===== src/rtl/lcd_feeder_pkg.sv =====
// Shared types and constants for the LCD character feeder.
// Row base addresses are derived from ROW_STRIDE; rows are 0 or 1.
package lcd_feeder_pkg;

    typedef enum logic [2:0] {
        BOOT,
        IDLE,
        ISSUE,
        WAIT_ACK,
        WAIT_DONE
    } state_t;

    localparam logic [7:0] CMD_CLEAR  = 8'h01;
    localparam logic [7:0] CMD_DDRAM  = 8'h80;
    localparam logic [7:0] ROW_STRIDE = 8'h40;
    localparam logic [7:0] CH_NL      = 8'h0A;
    localparam logic [7:0] CH_FF      = 8'h0C;

    function automatic logic [7:0] row_base(input logic row);
        return row ? ROW_STRIDE : 8'h00;
    endfunction

endpackage


===== src/rtl/lcd_char_fifo.sv =====
// Synchronous first-word-fall-through FIFO for the character stream.
// A push into a full FIFO is taken only when a pop frees the slot in the same cycle.
module lcd_char_fifo #(
    parameter int DEPTH = 8,
    parameter int WIDTH = 8,
    localparam int AW   = $clog2(DEPTH)
) (
    input  logic             clk,
    input  logic             rst_n,
    input  logic             push,
    input  logic [WIDTH-1:0] din,
    input  logic             pop,
    output logic [WIDTH-1:0] dout,
    output logic             full,
    output logic             empty,
    output logic [AW:0]      count
);

    logic [WIDTH-1:0] mem [DEPTH];
    logic [AW-1:0]    wr_ptr;
    logic [AW-1:0]    rd_ptr;
    logic             do_push;
    logic             do_pop;

    assign full    = (count == (AW+1)'(DEPTH));
    assign empty   = (count == '0);
    assign do_pop  = pop && !empty;
    assign do_push = push && (!full || do_pop);
    assign dout    = mem[rd_ptr];

    always_ff @(posedge clk) begin
        if (do_push) begin
            mem[wr_ptr] <= din;
        end
    end

    always_ff @(posedge clk or negedge rst_n) begin
        if (!rst_n) begin
            wr_ptr <= '0;
            rd_ptr <= '0;
            count  <= '0;
        end else begin
            if (do_push) begin
                wr_ptr <= wr_ptr + 1'b1;
            end
            if (do_pop) begin
                rd_ptr <= rd_ptr + 1'b1;
            end
            if (do_push && !do_pop) begin
                count <= count + 1'b1;
            end else if (do_pop && !do_push) begin
                count <= count - 1'b1;
            end
        end
    end

endmodule


===== src/rtl/lcd_char_feeder.sv =====
// Character-stream front end for an HD44780-style controller: FIFO, cursor
// tracking, character decode and busy-paced single-cycle transaction strobes.
//
// state     | meaning
// BOOT      | waiting for controller init (busy 1->0, or BOOT_IDLE quiet cycles)
// IDLE      | issue pending address, else pop and decode one character
// ISSUE     | lcd_enable high for one cycle, lcd_bus stable
// WAIT_ACK  | waiting up to ACK_TIMEOUT cycles for lcd_busy to rise
// WAIT_DONE | waiting for lcd_busy to fall
module lcd_char_feeder
    import lcd_feeder_pkg::*;
#(
    parameter int FIFO_DEPTH  = 8,
    parameter int COLS        = 16,
    parameter int ROWS        = 2,
    parameter int ACK_TIMEOUT = 4,
    parameter int BOOT_IDLE   = 16
) (
    input  logic       clk,
    input  logic       rst_n,
    input  logic [7:0] char_data,
    input  logic       char_valid,
    output logic       char_ready,
    input  logic       lcd_busy,
    output logic       lcd_enable,
    output logic [9:0] lcd_bus,
    output logic       cursor_row,
    output logic [3:0] cursor_col,
    output logic       idle,
    output logic       ack_err
);

    localparam int TMAX = (BOOT_IDLE > ACK_TIMEOUT) ? BOOT_IDLE : ACK_TIMEOUT;
    localparam int TW   = $clog2(TMAX + 1);
    localparam int AW   = $clog2(FIFO_DEPTH);
    localparam logic [3:0] COL_LAST = 4'(COLS - 1);

    state_t        state;
    logic [TW-1:0] tmr;
    logic          busy_seen;
    logic          pend_addr;
    logic          push;
    logic          pop;
    logic [7:0]    fifo_dout;
    logic          fifo_full;
    logic          fifo_empty;
    logic [AW:0]   fifo_count;

    function automatic logic next_row(input logic r);
        return (ROWS == 2) ? ~r : 1'b0;
    endfunction

    assign char_ready = !fifo_full;
    assign push       = char_valid && char_ready;
    assign pop        = (state == IDLE) && !pend_addr && !fifo_empty;

    lcd_char_fifo #(
        .DEPTH (FIFO_DEPTH),
        .WIDTH (8)
    ) u_fifo (
        .clk   (clk),
        .rst_n (rst_n),
        .push  (push),
        .din   (char_data),
        .pop   (pop),
        .dout  (fifo_dout),
        .full  (fifo_full),
        .empty (fifo_empty),
        .count (fifo_count)
    );

    always_ff @(posedge clk or negedge rst_n) begin
        if (!rst_n) begin
            state      <= BOOT;
            tmr        <= TW'(BOOT_IDLE - 1);
            busy_seen  <= 1'b0;
            pend_addr  <= 1'b0;
            lcd_enable <= 1'b0;
            lcd_bus    <= '0;
            cursor_row <= 1'b0;
            cursor_col <= '0;
            idle       <= 1'b0;
            ack_err    <= 1'b0;
        end else begin
            idle <= (state == IDLE) && (fifo_count == '0);
            case (state)
                BOOT: begin
                    if (lcd_busy) begin
                        busy_seen <= 1'b1;
                        tmr       <= TW'(BOOT_IDLE - 1);
                    end else if (busy_seen || tmr == '0) begin
                        state <= IDLE;
                    end else begin
                        tmr <= tmr - 1'b1;
                    end
                end
                IDLE: begin
                    if (pend_addr) begin
                        pend_addr  <= 1'b0;
                        lcd_bus    <= {2'b00, CMD_DDRAM | row_base(cursor_row)};
                        lcd_enable <= 1'b1;
                        state      <= ISSUE;
                    end else if (!fifo_empty) begin
                        if (fifo_dout == CH_FF) begin
                            lcd_bus    <= {2'b00, CMD_CLEAR};
                            cursor_row <= 1'b0;
                            cursor_col <= '0;
                            lcd_enable <= 1'b1;
                            state      <= ISSUE;
                        end else if (fifo_dout == CH_NL) begin
                            lcd_bus    <= {2'b00, CMD_DDRAM | row_base(next_row(cursor_row))};
                            cursor_row <= next_row(cursor_row);
                            cursor_col <= '0;
                            lcd_enable <= 1'b1;
                            state      <= ISSUE;
                        end else if (fifo_dout >= 8'h20 && fifo_dout <= 8'h7E) begin
                            lcd_bus    <= {2'b10, fifo_dout};
                            lcd_enable <= 1'b1;
                            state      <= ISSUE;
                            // Wrapping defers the address command to the next IDLE visit.
                            if (cursor_col == COL_LAST) begin
                                cursor_col <= '0;
                                cursor_row <= next_row(cursor_row);
                                pend_addr  <= 1'b1;
                            end else begin
                                cursor_col <= cursor_col + 4'd1;
                            end
                        end
                    end
                end
                ISSUE: begin
                    lcd_enable <= 1'b0;
                    tmr        <= TW'(ACK_TIMEOUT - 1);
                    state      <= WAIT_ACK;
                end
                WAIT_ACK: begin
                    if (lcd_busy) begin
                        state <= WAIT_DONE;
                    end else if (tmr == '0) begin
                        ack_err <= 1'b1;
                        lcd_bus <= '0;
                        state   <= IDLE;
                    end else begin
                        tmr <= tmr - 1'b1;
                    end
                end
                WAIT_DONE: begin
                    if (!lcd_busy) begin
                        lcd_bus <= '0;
                        state   <= IDLE;
                    end
                end
                default: state <= BOOT;
            endcase
        end
    end

endmodule


===== config.mk =====
export PLATFORM = ihp-sg13g2
export DESIGN_NAME = lcd_char_feeder
export DESIGN_NICKNAME = d
export VERILOG_FILES = /design/src/rtl/lcd_feeder_pkg.sv /design/src/rtl/lcd_char_fifo.sv /design/src/rtl/lcd_char_feeder.sv
export SDC_FILE = /design/constraint.sdc
export NUM_CORES = 1
export LEC_CHECK = 0
export BUFFER_PORTS_ARGS = -buffer_cell sg13g2_buf_2
export CORE_MARGIN = 20
export CORE_UTILIZATION = 45
export CTS_CLUSTER_DIAMETER = 50
export DETAILED_ROUTE_END_ITERATION = 6
export PLACE_DENSITY = 0.67
export SLEW_MARGIN = 10
export SYNTH_ARGS = -nofsm -noshare
export SYNTH_HDL_FRONTEND = slang
export SYNTH_SLANG_ARGS = --single-unit

===== constraint.sdc =====
create_clock -name clk -period 2.6 [get_ports clk]
set_input_delay 0.13 -clock clk [delete_from_list [all_inputs] [get_ports clk]]
set_output_delay 0.13 -clock clk [all_outputs]
set_load 0.01 [all_outputs]

# [Word level (Yosys, flattened, before mapping)]
# Memories as Yosys holds them, arrays and structs flattened.
# Index checks and enable logic that the tools add are counted.
[totals] in_bits=12 mem_bits_rw=64 n_memories=1 regBits=38 wordCells=128 out_inout_bits=19
[mem_list] memory="u_fifo.mem" depth=8 width=8 read_ports=1 rd_clocked_by_memory_dff=0 write_ports=1 line="lcd_char_fifo.sv:19" text="logic [WIDTH-1:0] mem [DEPTH];"
[classes] n_addsub=6 eq_ne=18 n_lt_le_gt_ge=2 n_reduce_logical=33 bitwise=4 mux=51
[op_table] op="10-bit two-way mux" n=8
[op_table] op="3-bit two-way mux" n=10
[op_table] op="10-bit one-hot mux with 3 select lines" n=1
[op_table] op="4-bit two-way mux" n=6
[op_table] op="5-bit two-way mux" n=4
[op_table] op="1-bit two-way mux" n=17
[op_table] op="8-bit by 4-bit equality test with 1-bit output (second input constant)" n=2
[op_table] op="3-bit one-hot mux with 5 select lines" n=1
[op_table] op="5-bit one-hot mux with 3 select lines" n=1
[op_table] op="7-bit two-way mux" n=2
[op_table] op="2-bit != test (second input constant)" n=6
[op_table] op="6-bit AND reduction" n=2
[op_table] op="3-bit nonzero test" n=4
[op_table] op="1-bit logical AND" n=9
[op_table] op="3-bit != test (second input constant)" n=3
[op_table] op="4-bit by 1-bit adder with 4-bit output (second input constant)" n=2
[op_table] op="4-bit equality test (second input constant)" n=2
[op_table] op="8-bit by 6-bit >= comparator with 1-bit output (second input constant)" n=1
[op_table] op="8-bit by 7-bit less-or-equal comparator with 1-bit output (second input constant)" n=1
[op_table] op="4-bit AND reduction" n=2
[op_table] op="3-bit by 1-bit adder with 3-bit output (second input constant)" n=2
[op_table] op="3-bit by 2-bit equality test with 1-bit output (second input constant)" n=2
[op_table] op="3-bit AND reduction" n=2
[op_table] op="1-bit zero test" n=5
[op_table] op="14 further kinds" n=19

# [Logic depth before layout (Yosys ltp)]
# Gate-level depths: netlist (run 1).
[depth] word_depth=10 depth_mapped=11 ltp_nobuf=7

# [Hierarchy]
# From an unflattened synthesis (run 1), not the netlist that was laid out.
[hier_totals] hier_cells=419 hier_area_um2=9300.3
[by_module_without_submodules] mod="lcd_char_fifo" seq_area_each_um2=3625.2 cells_each=236 instances=1 area_per_inst_um2=6402.9
[by_module_without_submodules] mod="lcd_char_feeder" seq_area_each_um2=1322.7 cells_each=183 instances=1 area_per_inst_um2=2897.4

# [Worst setup path after synthesis (run 1)]
# No wires, ideal clock.
[synth_timing] path_kind="flip-flop to flip-flop" from="register u_fifo.rd_ptr[1]" to="register lcd_bus[6]" path_stages_with_launch=11 slack_ns=0.955 synth_period_minus_slack_ns=1.645 t_required_ns=2.481 path_buffers=3 arrival_time_ns=1.526 setup_ns=0.119 path_cell_list="dfrbpq_1 > buf_16 > buf_16 > mux4_1 > mux2_2 > or2_1 > buf_4 > nor4_2 > nand3_1 > a221oi_1 > mux2_1"
[synth_via] elab_chain_cells=7 elab_cells_between_ends=14 classes_between="order compare: 2; eq/ne: 3; mux: 6; reduce/logical: 2; memory: 1"
[synth_lines] element="start: declaration" line="lcd_char_fifo.sv:21" text="logic [AW-1:0] rd_ptr;"
[synth_lines] element="start signal: assignment" line="lcd_char_fifo.sv:47" text="rd_ptr <= rd_ptr + 1'b1;"
[synth_lines] element="memory 8 x 8 bit *"
[synth_lines] element="parallel branches: the longest is 6 deep, another holds 8-bit by 6-bit >= comparator with 1-bit output"
[synth_lines] element="end signal: assignment" line="lcd_char_feeder.sv:100" text="lcd_bus <= {2'b00, CMD_DDRAM | row_base(cursor_row)};"
[synth_lines] element="end signal: assignment" line="lcd_char_feeder.sv:105" text="lcd_bus <= {2'b00, CMD_CLEAR};"
[synth_lines] element="end signal: assignment" line="lcd_char_feeder.sv:111" text="lcd_bus <= {2'b00, CMD_DDRAM | row_base(next_row(cursor_row))};"
[synth_lines] element="end: declaration" line="lcd_char_feeder.sv:26" text="output logic [9:0] lcd_bus,"
# Every way passes the cells marked *. The select of a mux whose other input is x is not followed.
# A chain may end at the register's enable or synchronous reset.

# [Final worst setup path (run 1)]
# Ends and elaborated chain as after synthesis.

==> flow_summary.toml, run 1 <==
[route]
viasPerCell = 6.18
drc = 0
detail-route-antenna-nets = 0
firstDrtPassIters = 4
wl_per_cell_um = 27.4
drt_wl_total_um = 14200
initialDrtViolationCount = 133
num_vias = 3197

[synthesis]
ys.warnings.count = 1
synth_top_area_cell = "dfrbpq_1"
synth_xor_area_frac = 0.0157
synth_area_per_cell_um2 = 22.0
synth_cells = 420
synth_comb_area_leader = "multiplexers"
yosys.area.top_type_share = 0.536
ys_seq_area_frac = 0.536
netlist_top_cells_area = "dfrbpq_1 54%, mux2_1 14%, mux4_1 6.6%, buf_1 2.6%, o21ai_1 2.3%"
synth-simple-area-share = 0.102
synth_compound_gate_area_share = 0.0546
yosys_register_bits = 101
synth_cell_types = 39
netlist_area_mm2 = 0.00923
synth-main-ff-cell = "dfrbpq_1"
synth.area.mux_share = 0.225

[finish]
n_antenna_cell = 0
nets = 520
layout-drive-gt1-share = 0.116
mostFrequentLayoutCells = "101 x dfrbpq_1, 73 x mux2_1, 64 x tiehi"
final_common_cell = "dfrbpq_1"
area_growth_pct = 12.7

[placed_design]
port_buffers = 29
pre_cts_slack_ns = 0.406
gp_congestion = 0.489
dp_hpwl_um = 10400

[sta]
final-hold-violation-count = 0
drv_fanout = 1
setup_viol = 0
rsz0062_at_grt = "no"
max_freq_mhz = 455
hold_slack_ns = 0.0268
tns_ns = 0
fin_skew_ns = 0.00472
min_period_ns = 2.20
relSlewSlack = 0.750
final.setup.worst_slack_ns = 0.401
worst_pin_slew_ns = 0.626
timing.final.crit_share = 0.846
slew_viol_final = 0

[floorplanning]
placementRows = 37
coreArea_mm2 = 0.0200
pin_count = 31
die_h_um = 183
fp.dieW_um = 183
tap_cells = 0
die-area_mm2 = 0.0336
start_util = 0.461

[clock_tree]
cts_root_buffer = "buf_8"
postCtsSetupBuffers = 0
h-tree-depth = 4
cts_tree = "done"
clkSinkCount = 101
clk_latency_ns = 0.30
clockBufferDepth = 2
cts_buffers = 17
hold_buffers = 0
cts_resized = 0
clkTransAtPathRegs_ns = 0.03

[critical_path]
worst-setup-path-type = "register to register"
start_kind = "register"
path_max_fanout = 8
cp.required_ns = 2.78
cp-end-kind = "register"
cp.arrival_ns = 2.38

[power]
irDropWorstVdd_uv = 9360
power_leakage_uw = 0.675
power_density_mw_per_mm2 = 673

[job]
cap_violations = 0

[run_status]
run_status = "finished, violations left"
violations = "max-fanout violations"

[global_route]
grt_pass1_vias = 3420
antenna_found_initial = 0
track_usage = 0.0591
grt_max_degree = 17
grt_pass1_wl_um = 22700
gr-total-overflow = 0

[hold_path]
worstHoldPathType = "primary input to register"
## registers in the layout (all words and copies together), names as in the netlist, 3 cells and up
signal         cells
u_fifo.count       4
u_fifo.wr_ptr      3
state              3
lcd_bus            9
cursor_col         4
u_fifo.rd_ptr      3
tmr                5
u_fifo.mem        64
## power breakdown
group	switching [µW]	total (µW)	internal (µW)
combinational	948	2140	1200
sequential	330	3460	3130
clock	462	1400	933
## per-layer routing
metal | share of wire | routed length, µm | GRT usage | up-vias
Metal1 | - | - | - | 1686
Metal4 | 0.0080 | 114 | 0.000403 | 0
Metal5 | 0 | 0 | 0 | -
Metal2 | 0.53 | 7470 | 0.142 | 1487
Metal3 | 0.47 | 6590 | 0.0991 | 24
## final timing paths
kind | depth (start not counted) | start | to | slack [ns]
max in group asynchronous | 3 | rst_n | lcd_bus[3] | 2.06
min | 2 | lcd_busy | state[2] | 0.03
min reg2reg | 1 | ack_err | ack_err | 0.28
min in group asynchronous | 1 | rst_n | lcd_bus[0] | 0.07
max reg2reg | 8 | u_fifo.rd_ptr[1] | lcd_bus[6] | 0.40
max | 8 | u_fifo.rd_ptr[1] | lcd_bus[6] | 0.40
## area by class of cell
cell class              count  area, µm²
inverters                  15       83.5
flip-flops and latches    101       4950
clock inverters            11       59.9
fillers                  1049       9600
tie cells                  65        472
clock buffers              17        749
multi-input cells         258       3670
repair buffers             50        425
## cells in the mapped netlist (all sizes together) (4+ instances only)
cell / n
dfrbpq: 101
mux2: 80
buf: 44
o21ai: 23
nor2: 20
nand2: 18
mux4: 16
inv: 15
a21oi: 14
nand3: 11
nand2b: 10
nor3: 8
a21o: 7
and2: 7
xnor2: 7
nor4: 5
a221oi: 4
nor2b: 4
or2: 4
## critical path: stages (launching register included)
cell and delay (ns):
dfrbpq_1 0.23, buf_1 0.30, mux4_1 0.31, mux2_2 0.16, or2_1 0.15, nor3_1 0.13, a221oi_1 0.18, nor2_1 0.38
mux2_1 0.24
## cells by family (layout without fill, tap and decap cells)
logic type,after synthesis,count (layout)
buffers and inverters,59,93
AOI/OAI and AO/OA,50,50
DFF,101,101
other,2,65
muxes,96,96
and+or+nand+nor,102,102
xor gates and xnor gates,10,10
## metrics by stage
| stage | area, µm² | utilization | total power, µW | cells |
|---|---|---|---|---|
| 6_report | 10400 | 0.520 | 7000 | 517 |
| 5_1_grt | 10400 | 0.520 | 7330 | 517 |
| 4_1_cts | 10400 | 0.520 | 7040 | 517 |
| 3_5_place_dp | 9590 | 0.480 | 5620 | 489 |
| 3_3_place_gp | 9590 | 0.480 | 5560 | 489 |
| 2_1_floorplan | 9690 | - | 5290 | 483 |
Note: power is estimated with default switching activity, not from simulation.
==> run 2: changes to the inputs <==
--- a/config.mk
+++ b/config.mk
@@ -10,7 +10,7 @@
 export CORE_UTILIZATION = 45
 export CTS_CLUSTER_DIAMETER = 50
 export DETAILED_ROUTE_END_ITERATION = 6
-export PLACE_DENSITY = 0.67
+export PLACE_DENSITY = 0.69
 export SLEW_MARGIN = 10
 export SYNTH_ARGS = -nofsm -noshare
 export SYNTH_HDL_FRONTEND = slang
==> constraint.sdc (replaced) <==
create_clock -name clk -period 1.8 [get_ports clk]
set_input_delay 0.09 -clock clk [delete_from_list [all_inputs] [get_ports clk]]
set_output_delay 0.09 -clock clk [all_outputs]
set_load 0.01 [all_outputs]
==> run 2 against run 1 <==
Net effect:
- the run still ends with max-fanout violations unresolved
- non-clock buffer count grew 22
- sequential power grew 44%
- worst hold slack gained 0.0061 ns
- clock power grew 44%
- sequential share of layout area shrank 1.3 points
- design area grew 2.7%
- combinational power grew 58%
- worst setup slack lost 0.35 ns
- clock-buffer cell count is the same
- register-to-register slack lost 0.35 ns
- first-iteration DRC count shrank 14%
- critical path type unchanged
- highest routed layer unchanged
==> flow_summary.toml, run 2 (synthesis gave the netlist of run 1 again) <==
[run_status]
run_status = "finished, violations left"
violations = "max-fanout violations"

[placed_design]
port_buffers = 29
dpl-instance-area_mm2 = 0.00975
gp_congestion = 0.477
pre_cts_slack_ns = -0.0174
dp_cells = 501
dp_hpwl_um = 10700

[finish]
largest_register = "u_fifo.mem"
n_antenna_cell = 0
reg_top3 = "u_fifo.mem: 64 flops, lcd_bus: 9 flops, tmr: 5 flops"
final_common_cell = "dfrbpq_1"
fill_cells = 1044
design_area_mm2 = 0.0107
utilization = 0.534
nets = 542
layout-drive-gt1-share = 0.141
area_growth_pct = 15.8
fin_cells = 539
largest_register_ffs = 64
mostFrequentLayoutCells = "100 x dfrbpq_1, 72 x mux2_1, 64 x tiehi"

[critical_path]
path_max_fanout = 7
crit_path_end = "cursor_row"
rr_endpoint = "cursor_row"
cp_top_family = "multiplexers"
cp.depth = 10
cpMaxStageDelayCell = "mux4_1"
reg2reg_slack_ns = 0.05
crit_chain = "buf_8 -> buf_4 -> mux4_1 -> mux2_2 -> and4_1 -> a221oi_1 -> buf_1 -> nand3_1 -> a21oi_1 -> mux2_1"
start_kind = "register"
cp.arrival_ns = 1.93
worstRegToRegCells = 10
cp.required_ns = 1.98
critPathMaxStageDelay_ns = 0.23
worst-setup-path-type = "register to register"
worstSetupStartpoint = "u_fifo.rd_ptr[0]"
reg2reg_from = "u_fifo.rd_ptr[0]"
path_buf_inv = 3
cp-end-kind = "register"

[floorplanning]
start_util = 0.461
fp.dieW_um = 183
die_h_um = 183
tap_cells = 0
die-area_mm2 = 0.0336
pin_count = 31
placementRows = 37
coreArea_mm2 = 0.0200

[route]
firstDrtPassIters = 4
wl_metal2_um = 8280
detail-route-antenna-nets = 0
num_vias = 3290
drc = 0
drt_wl_total_um = 14800
wl_per_cell_um = 27.4
metal4_length_um = 159
initialDrtViolationCount = 114
route.metal3.wl_um = 6320
viasPerCell = 6.10

[clock_tree]
clk_latency_ns = 0.30
h-tree-depth = 4
cts_tree = "done"
clockBufferDepth = 2
cts_root_buffer = "buf_8"
cts_buffers = 17
clkSinkCount = 101
clkTransAtPathRegs_ns = 0.03

[sta]
final-hold-violation-count = 0
relSlewSlack = 0.654
worst_pin_slew_ns = 0.869
min_period_ns = 1.75
final.setup.worst_slack_ns = 0.0492
timing.final.crit_share = 0.973
setup_viol = 0
slew_viol_final = 0
max_freq_mhz = 571
drv_fanout = 1
fin_skew_ns = 0.00438

[global_route]
antenna_found_initial = 0
gr-total-overflow = 0
grt_pass1_wl_um = 22900
grt_max_degree = 17
track_usage = 0.0607
grt_pass1_vias = 3390

[power]
power_density_mw_per_mm2 = 971
clkPwrFrac = 0.195
power.switching_uw = 2600
power.share.sequential = 0.480
power_leakage_uw = 0.661
p_int_uw = 7780
swShare = 0.251
irDropWorstVdd_uv = 36400
power_frac_comb = 0.325

[job]
cap_violations = 0

[hold_path]
worstHoldPathType = "primary input to register"
==> run 2: how the worst min path moves through the flow <==
stage,start,end,slack [ns],depth (start not counted)
2_1_floorplan,rst_n,ack_err,0.19,0
3_3_place_gp,ack_err,ack_err,0.27,1
3_5_place_dp,ack_err,ack_err,0.28,1
4_1_cts,char_valid,u_fifo.count[3],0.02,3
5_1_grt,char_data[4],u_fifo.mem[5][4],0.03,2
6_report,char_valid,u_fifo.count[3],0.03,3
==> run 2: timing repair <==
action | in CTS | in global routing
pin swaps | 1 | 5
hold buffers | 1 | 0
hold endpoints to repair | 3 | 0
gates resized for setup | 1 | 6
setup endpoints to repair | 9 | 32
gates cloned | 0 | 0
setup buffers | 0 | 9
==> run 2: area by class of cell <==
type	count	area, µm²	area share
flip-flops and latches	101	4950	0.463
multi-input cells	258	3680	0.344
clock buffers	17	749	0.0701
repair buffers	72	695	0.0650
tie cells	65	472	0.0441
inverters	15	83.5	0.00781
clock inverters	11	59.9	0.00560
==> run 2: layer usage <==
metal   part of all wire  global-route usage  up-vias
Metal1                 -                   -     1744
Metal2              0.56               0.156     1504
Metal3              0.43              0.0941       42
Metal4             0.011                   0        0
Metal5                 0                   0        -
==> run 2: worst reg2reg max path, stage by stage (launching register included) <==
cell	delay (ns)
dfrbpq_2	0.20
buf_8	0.10
buf_4	0.11
mux4_1	0.23
mux2_2	0.16
and4_1	0.12
a221oi_1	0.20
buf_1	0.14
nand3_1	0.09
a21oi_1	0.11
mux2_1	0.18
==> run 2: per-stage QoR <==
stage	total power, µW	hold WS (ns)	TNS, ns
3_5_place_dp	8300	0.275	-0.0818
2_1_floorplan	7640	0.187	0
4_1_cts	10400	0.0171	-0.0284
6_report	10400	0.0329	0
5_1_grt	10900	0.0266	-0.0297
3_3_place_gp	8200	0.273	0
==> run 2: power by group through the flow <==
stage	Clock [µW]	Combinational, µW	Sequential [µW]
global placement	0	3220	4990
global route	2140	3670	5070
CTS	2060	3320	4990
finish	2020	3380	4980
floorplan	0	2820	4820
detailed placement	0	3290	5010
==> run 3: changes to the inputs <==
--- a/config.mk
+++ b/config.mk
@@ -14,4 +14,5 @@
 export SLEW_MARGIN = 10
 export SYNTH_ARGS = -nofsm -noshare
 export SYNTH_HDL_FRONTEND = slang
+export SYNTH_HIERARCHICAL = 1
 export SYNTH_SLANG_ARGS = --single-unit
==> run 3 against run 2 <==
Net effect:
- the run still ends with max-fanout violations unresolved
- design area is 2.9% higher
- first-iteration DRC count is 43% higher
- cell count is 5.2% higher
- worst setup slack worse by 0.021 ns
- total power is 0.61% higher
- core utilization is 1.4 points higher
==> flow_summary.toml, run 3 <==
[run_status]
run_status = "finished, violations left"
violations = "max-fanout violations"

[synthesis]
yosys_register_bits = 101
synth_area_per_cell_um2 = 22.2
synth.area.mux_share = 0.229
synth-simple-area-share = 0.121
ys_seq_area_frac = 0.532
synth_cell_types = 39
synth_xor_area_frac = 0.0156
synth_cells = 419
yosys.area.top_type_share = 0.532
ys.warnings.count = 4
netlist_area_mm2 = 0.00930
synth_compound_gate_area_share = 0.0515
netlist_top_cells_area = "dfrbpq_1 53%, mux2_1 16%, mux4_1 6.6%, buf_8 2.0%, o21ai_1 1.7%"
yosysMostFrequentCell = "dfrbpq_1"
synth-main-ff-cell = "dfrbpq_1"
synthTopCellsByCount = "101 x dfrbpq_1, 84 x mux2_1, 20 x nand2_1"
synth_top_area_cell = "dfrbpq_1"
synth_comb_area_leader = "multiplexers"

[route]
num_vias = 3404
drc = 0
metal4_length_um = 157
wl_metal2_um = 7970
viasPerCell = 6.00
route.metal3.wl_um = 6870
drt_wl_total_um = 15000
detail-route-antenna-nets = 0
firstDrtPassIters = 4
wl_per_cell_um = 26.4
initialDrtViolationCount = 163

[global_route]
gr-total-overflow = 0
antenna_found_initial = 0
grt_max_degree = 17
track_usage = 0.0612
grt_pass1_wl_um = 23700
grt_pass1_vias = 3615

[sta]
relSlewSlack = 0.871
drv_fanout = 1
slew_viol_final = 0
worst_pin_slew_ns = 0.322
hold_slack_ns = 0.0435
final.setup.worst_slack_ns = 0.0286
max_freq_mhz = 565
setup_viol = 0
final-hold-violation-count = 0
tns_ns = 0
min_period_ns = 1.77
fin_skew_ns = 0.00810
rsz0062_at_grt = "yes"
timing.final.crit_share = 0.984

[critical_path]
reg2reg_from = "u_fifo/rd_ptr[0]"
crit_chain = "buf_16 -> mux4_1 -> mux2_2 -> or2_1 -> nor4_2 -> nor4_1 -> a221oi_1 -> buf_4 -> mux2_1"
cp.arrival_ns = 1.94
worstRegToRegCells = 9
cp.depth = 9
cp-end-kind = "register"
cpMaxStageDelayCell = "dfrbpq_2"
cp_top_family = "multiplexers"
worst-setup-path-type = "register to register"
rr_endpoint = "lcd_bus[6]"
cp.required_ns = 1.97
reg2reg_slack_ns = 0.03
path_buf_inv = 2
start_kind = "register"
critPathMaxStageDelay_ns = 0.23
path_max_fanout = 8

[power]
power_leakage_uw = 0.645
irDropWorstVdd_uv = 7410
power_density_mw_per_mm2 = 950

[hold_path]
worstHoldPathType = "primary input to register"
worstHoldEndpoint = "u_fifo/mem[1][5]"
whs_path_depth = 2
holdCritStartpoint = "char_data[5]"

[finish]
utilization = 0.548
nets = 570
reg_top3 = "u_fifo/mem: 64 flops, lcd_bus: 9 flops, tmr: 5 flops"
layout-drive-gt1-share = 0.131
largest_register = "u_fifo/mem"
area_growth_pct = 18.2
largest_register_ffs = 64
final_common_cell = "dfrbpq_1"
mostFrequentLayoutCells = "100 x dfrbpq_1, 81 x mux2_1, 64 x tiehi"
design_area_mm2 = 0.0110
n_antenna_cell = 0

[placed_design]
pre_cts_slack_ns = -0.0860
dp_hpwl_um = 10900
port_buffers = 29
gp_congestion = 0.482
dpl-instance-area_mm2 = 0.00998

[clock_tree]
clockBufferDepth = 2
clkTransAtPathRegs_ns = 0.03
clkSinkCount = 101
cts_root_buffer = "buf_8"
h-tree-depth = 4
clk_latency_ns = 0.29
cts_tree = "done"
cts_buffers = 17

[floorplanning]
coreArea_mm2 = 0.0201
start_util = 0.463
pin_count = 31
tap_cells = 0
placementRows = 37
die-area_mm2 = 0.0338
fp.dieW_um = 184
die_h_um = 184

[job]
cap_violations = 0
-- run 3: per-layer routing --
| metal | GRT usage | vias up | part of all wire |
|---|---|---|---|
| Metal3 | 0.103 | 49 | 0.46 |
| Metal5 | 0 | - | 0 |
| Metal2 | 0.147 | 1525 | 0.53 |
| Metal1 | - | 1830 | - |
| Metal4 | 0 | 0 | 0.010 |
-- run 3: stage by stage --
| step | total power, µW | cells |
|---|---|---|
| finish | 10400 | 567 |
| global route | 11000 | 567 |
| CTS | 10400 | 561 |
| detailed placement | 8290 | 526 |
| global placement | 8200 | 526 |
| floorplan | 7530 | 482 |
-- run 3: worst max-delay path by stage --
stage / startpoint / endpoint / slack [ns]
2_1_floorplan: u_fifo/rd_ptr[0] / lcd_bus[3] / 0.02
3_3_place_gp: u_fifo/rd_ptr[0] / lcd_bus[4] / -0.06
3_5_place_dp: u_fifo/rd_ptr[0] / lcd_bus[6] / -0.09
4_1_cts: u_fifo/rd_ptr[0] / lcd_bus[6] / 0.002
5_1_grt: u_fifo/rd_ptr[0] / lcd_bus[6] / -0.08
6_report: u_fifo/rd_ptr[0] / lcd_bus[6] / 0.03
-- run 3: layout make-up --
class,instances,area (µm²)
fill,1041,9080
sequential,101,4950
multi-input combinational,274,3890
timing repair buffer,82,782
clock buffer,17,749
tie,65,472
inverter,17,92.5
clock inverter,11,59.9
-- run 3: cell families (layout without fill, tap and decap cells) --
logic type,count (synthesis),after routing
AOI/OAI and AO/OA,47,47
xor gates and xnor gates,10,10
buffers and inverters,42,127
DFF,101,101
muxes,100,100
other,2,65
and+or+nand+nor,117,117
-- run 3: where the power goes --
part           total [µW]  switching [µW]  internal (µW)
combinational        3440            1450           1990
sequential           4980             461           4510
clock                2030             682           1350
total               10400            2590           7850
-- run 3: timing repair --
| action | 4_1_cts | 5_1_grt |
|---|---|---|
| setup endpoints to repair | 24 | 35 |
| endpoints found under the hold margin | 3 | 0 |
| setup buffers | 5 | 7 |
| resized for setup | 4 | 6 |
| pin swaps | 3 | 6 |
| hold buffers | 2 | 0 |
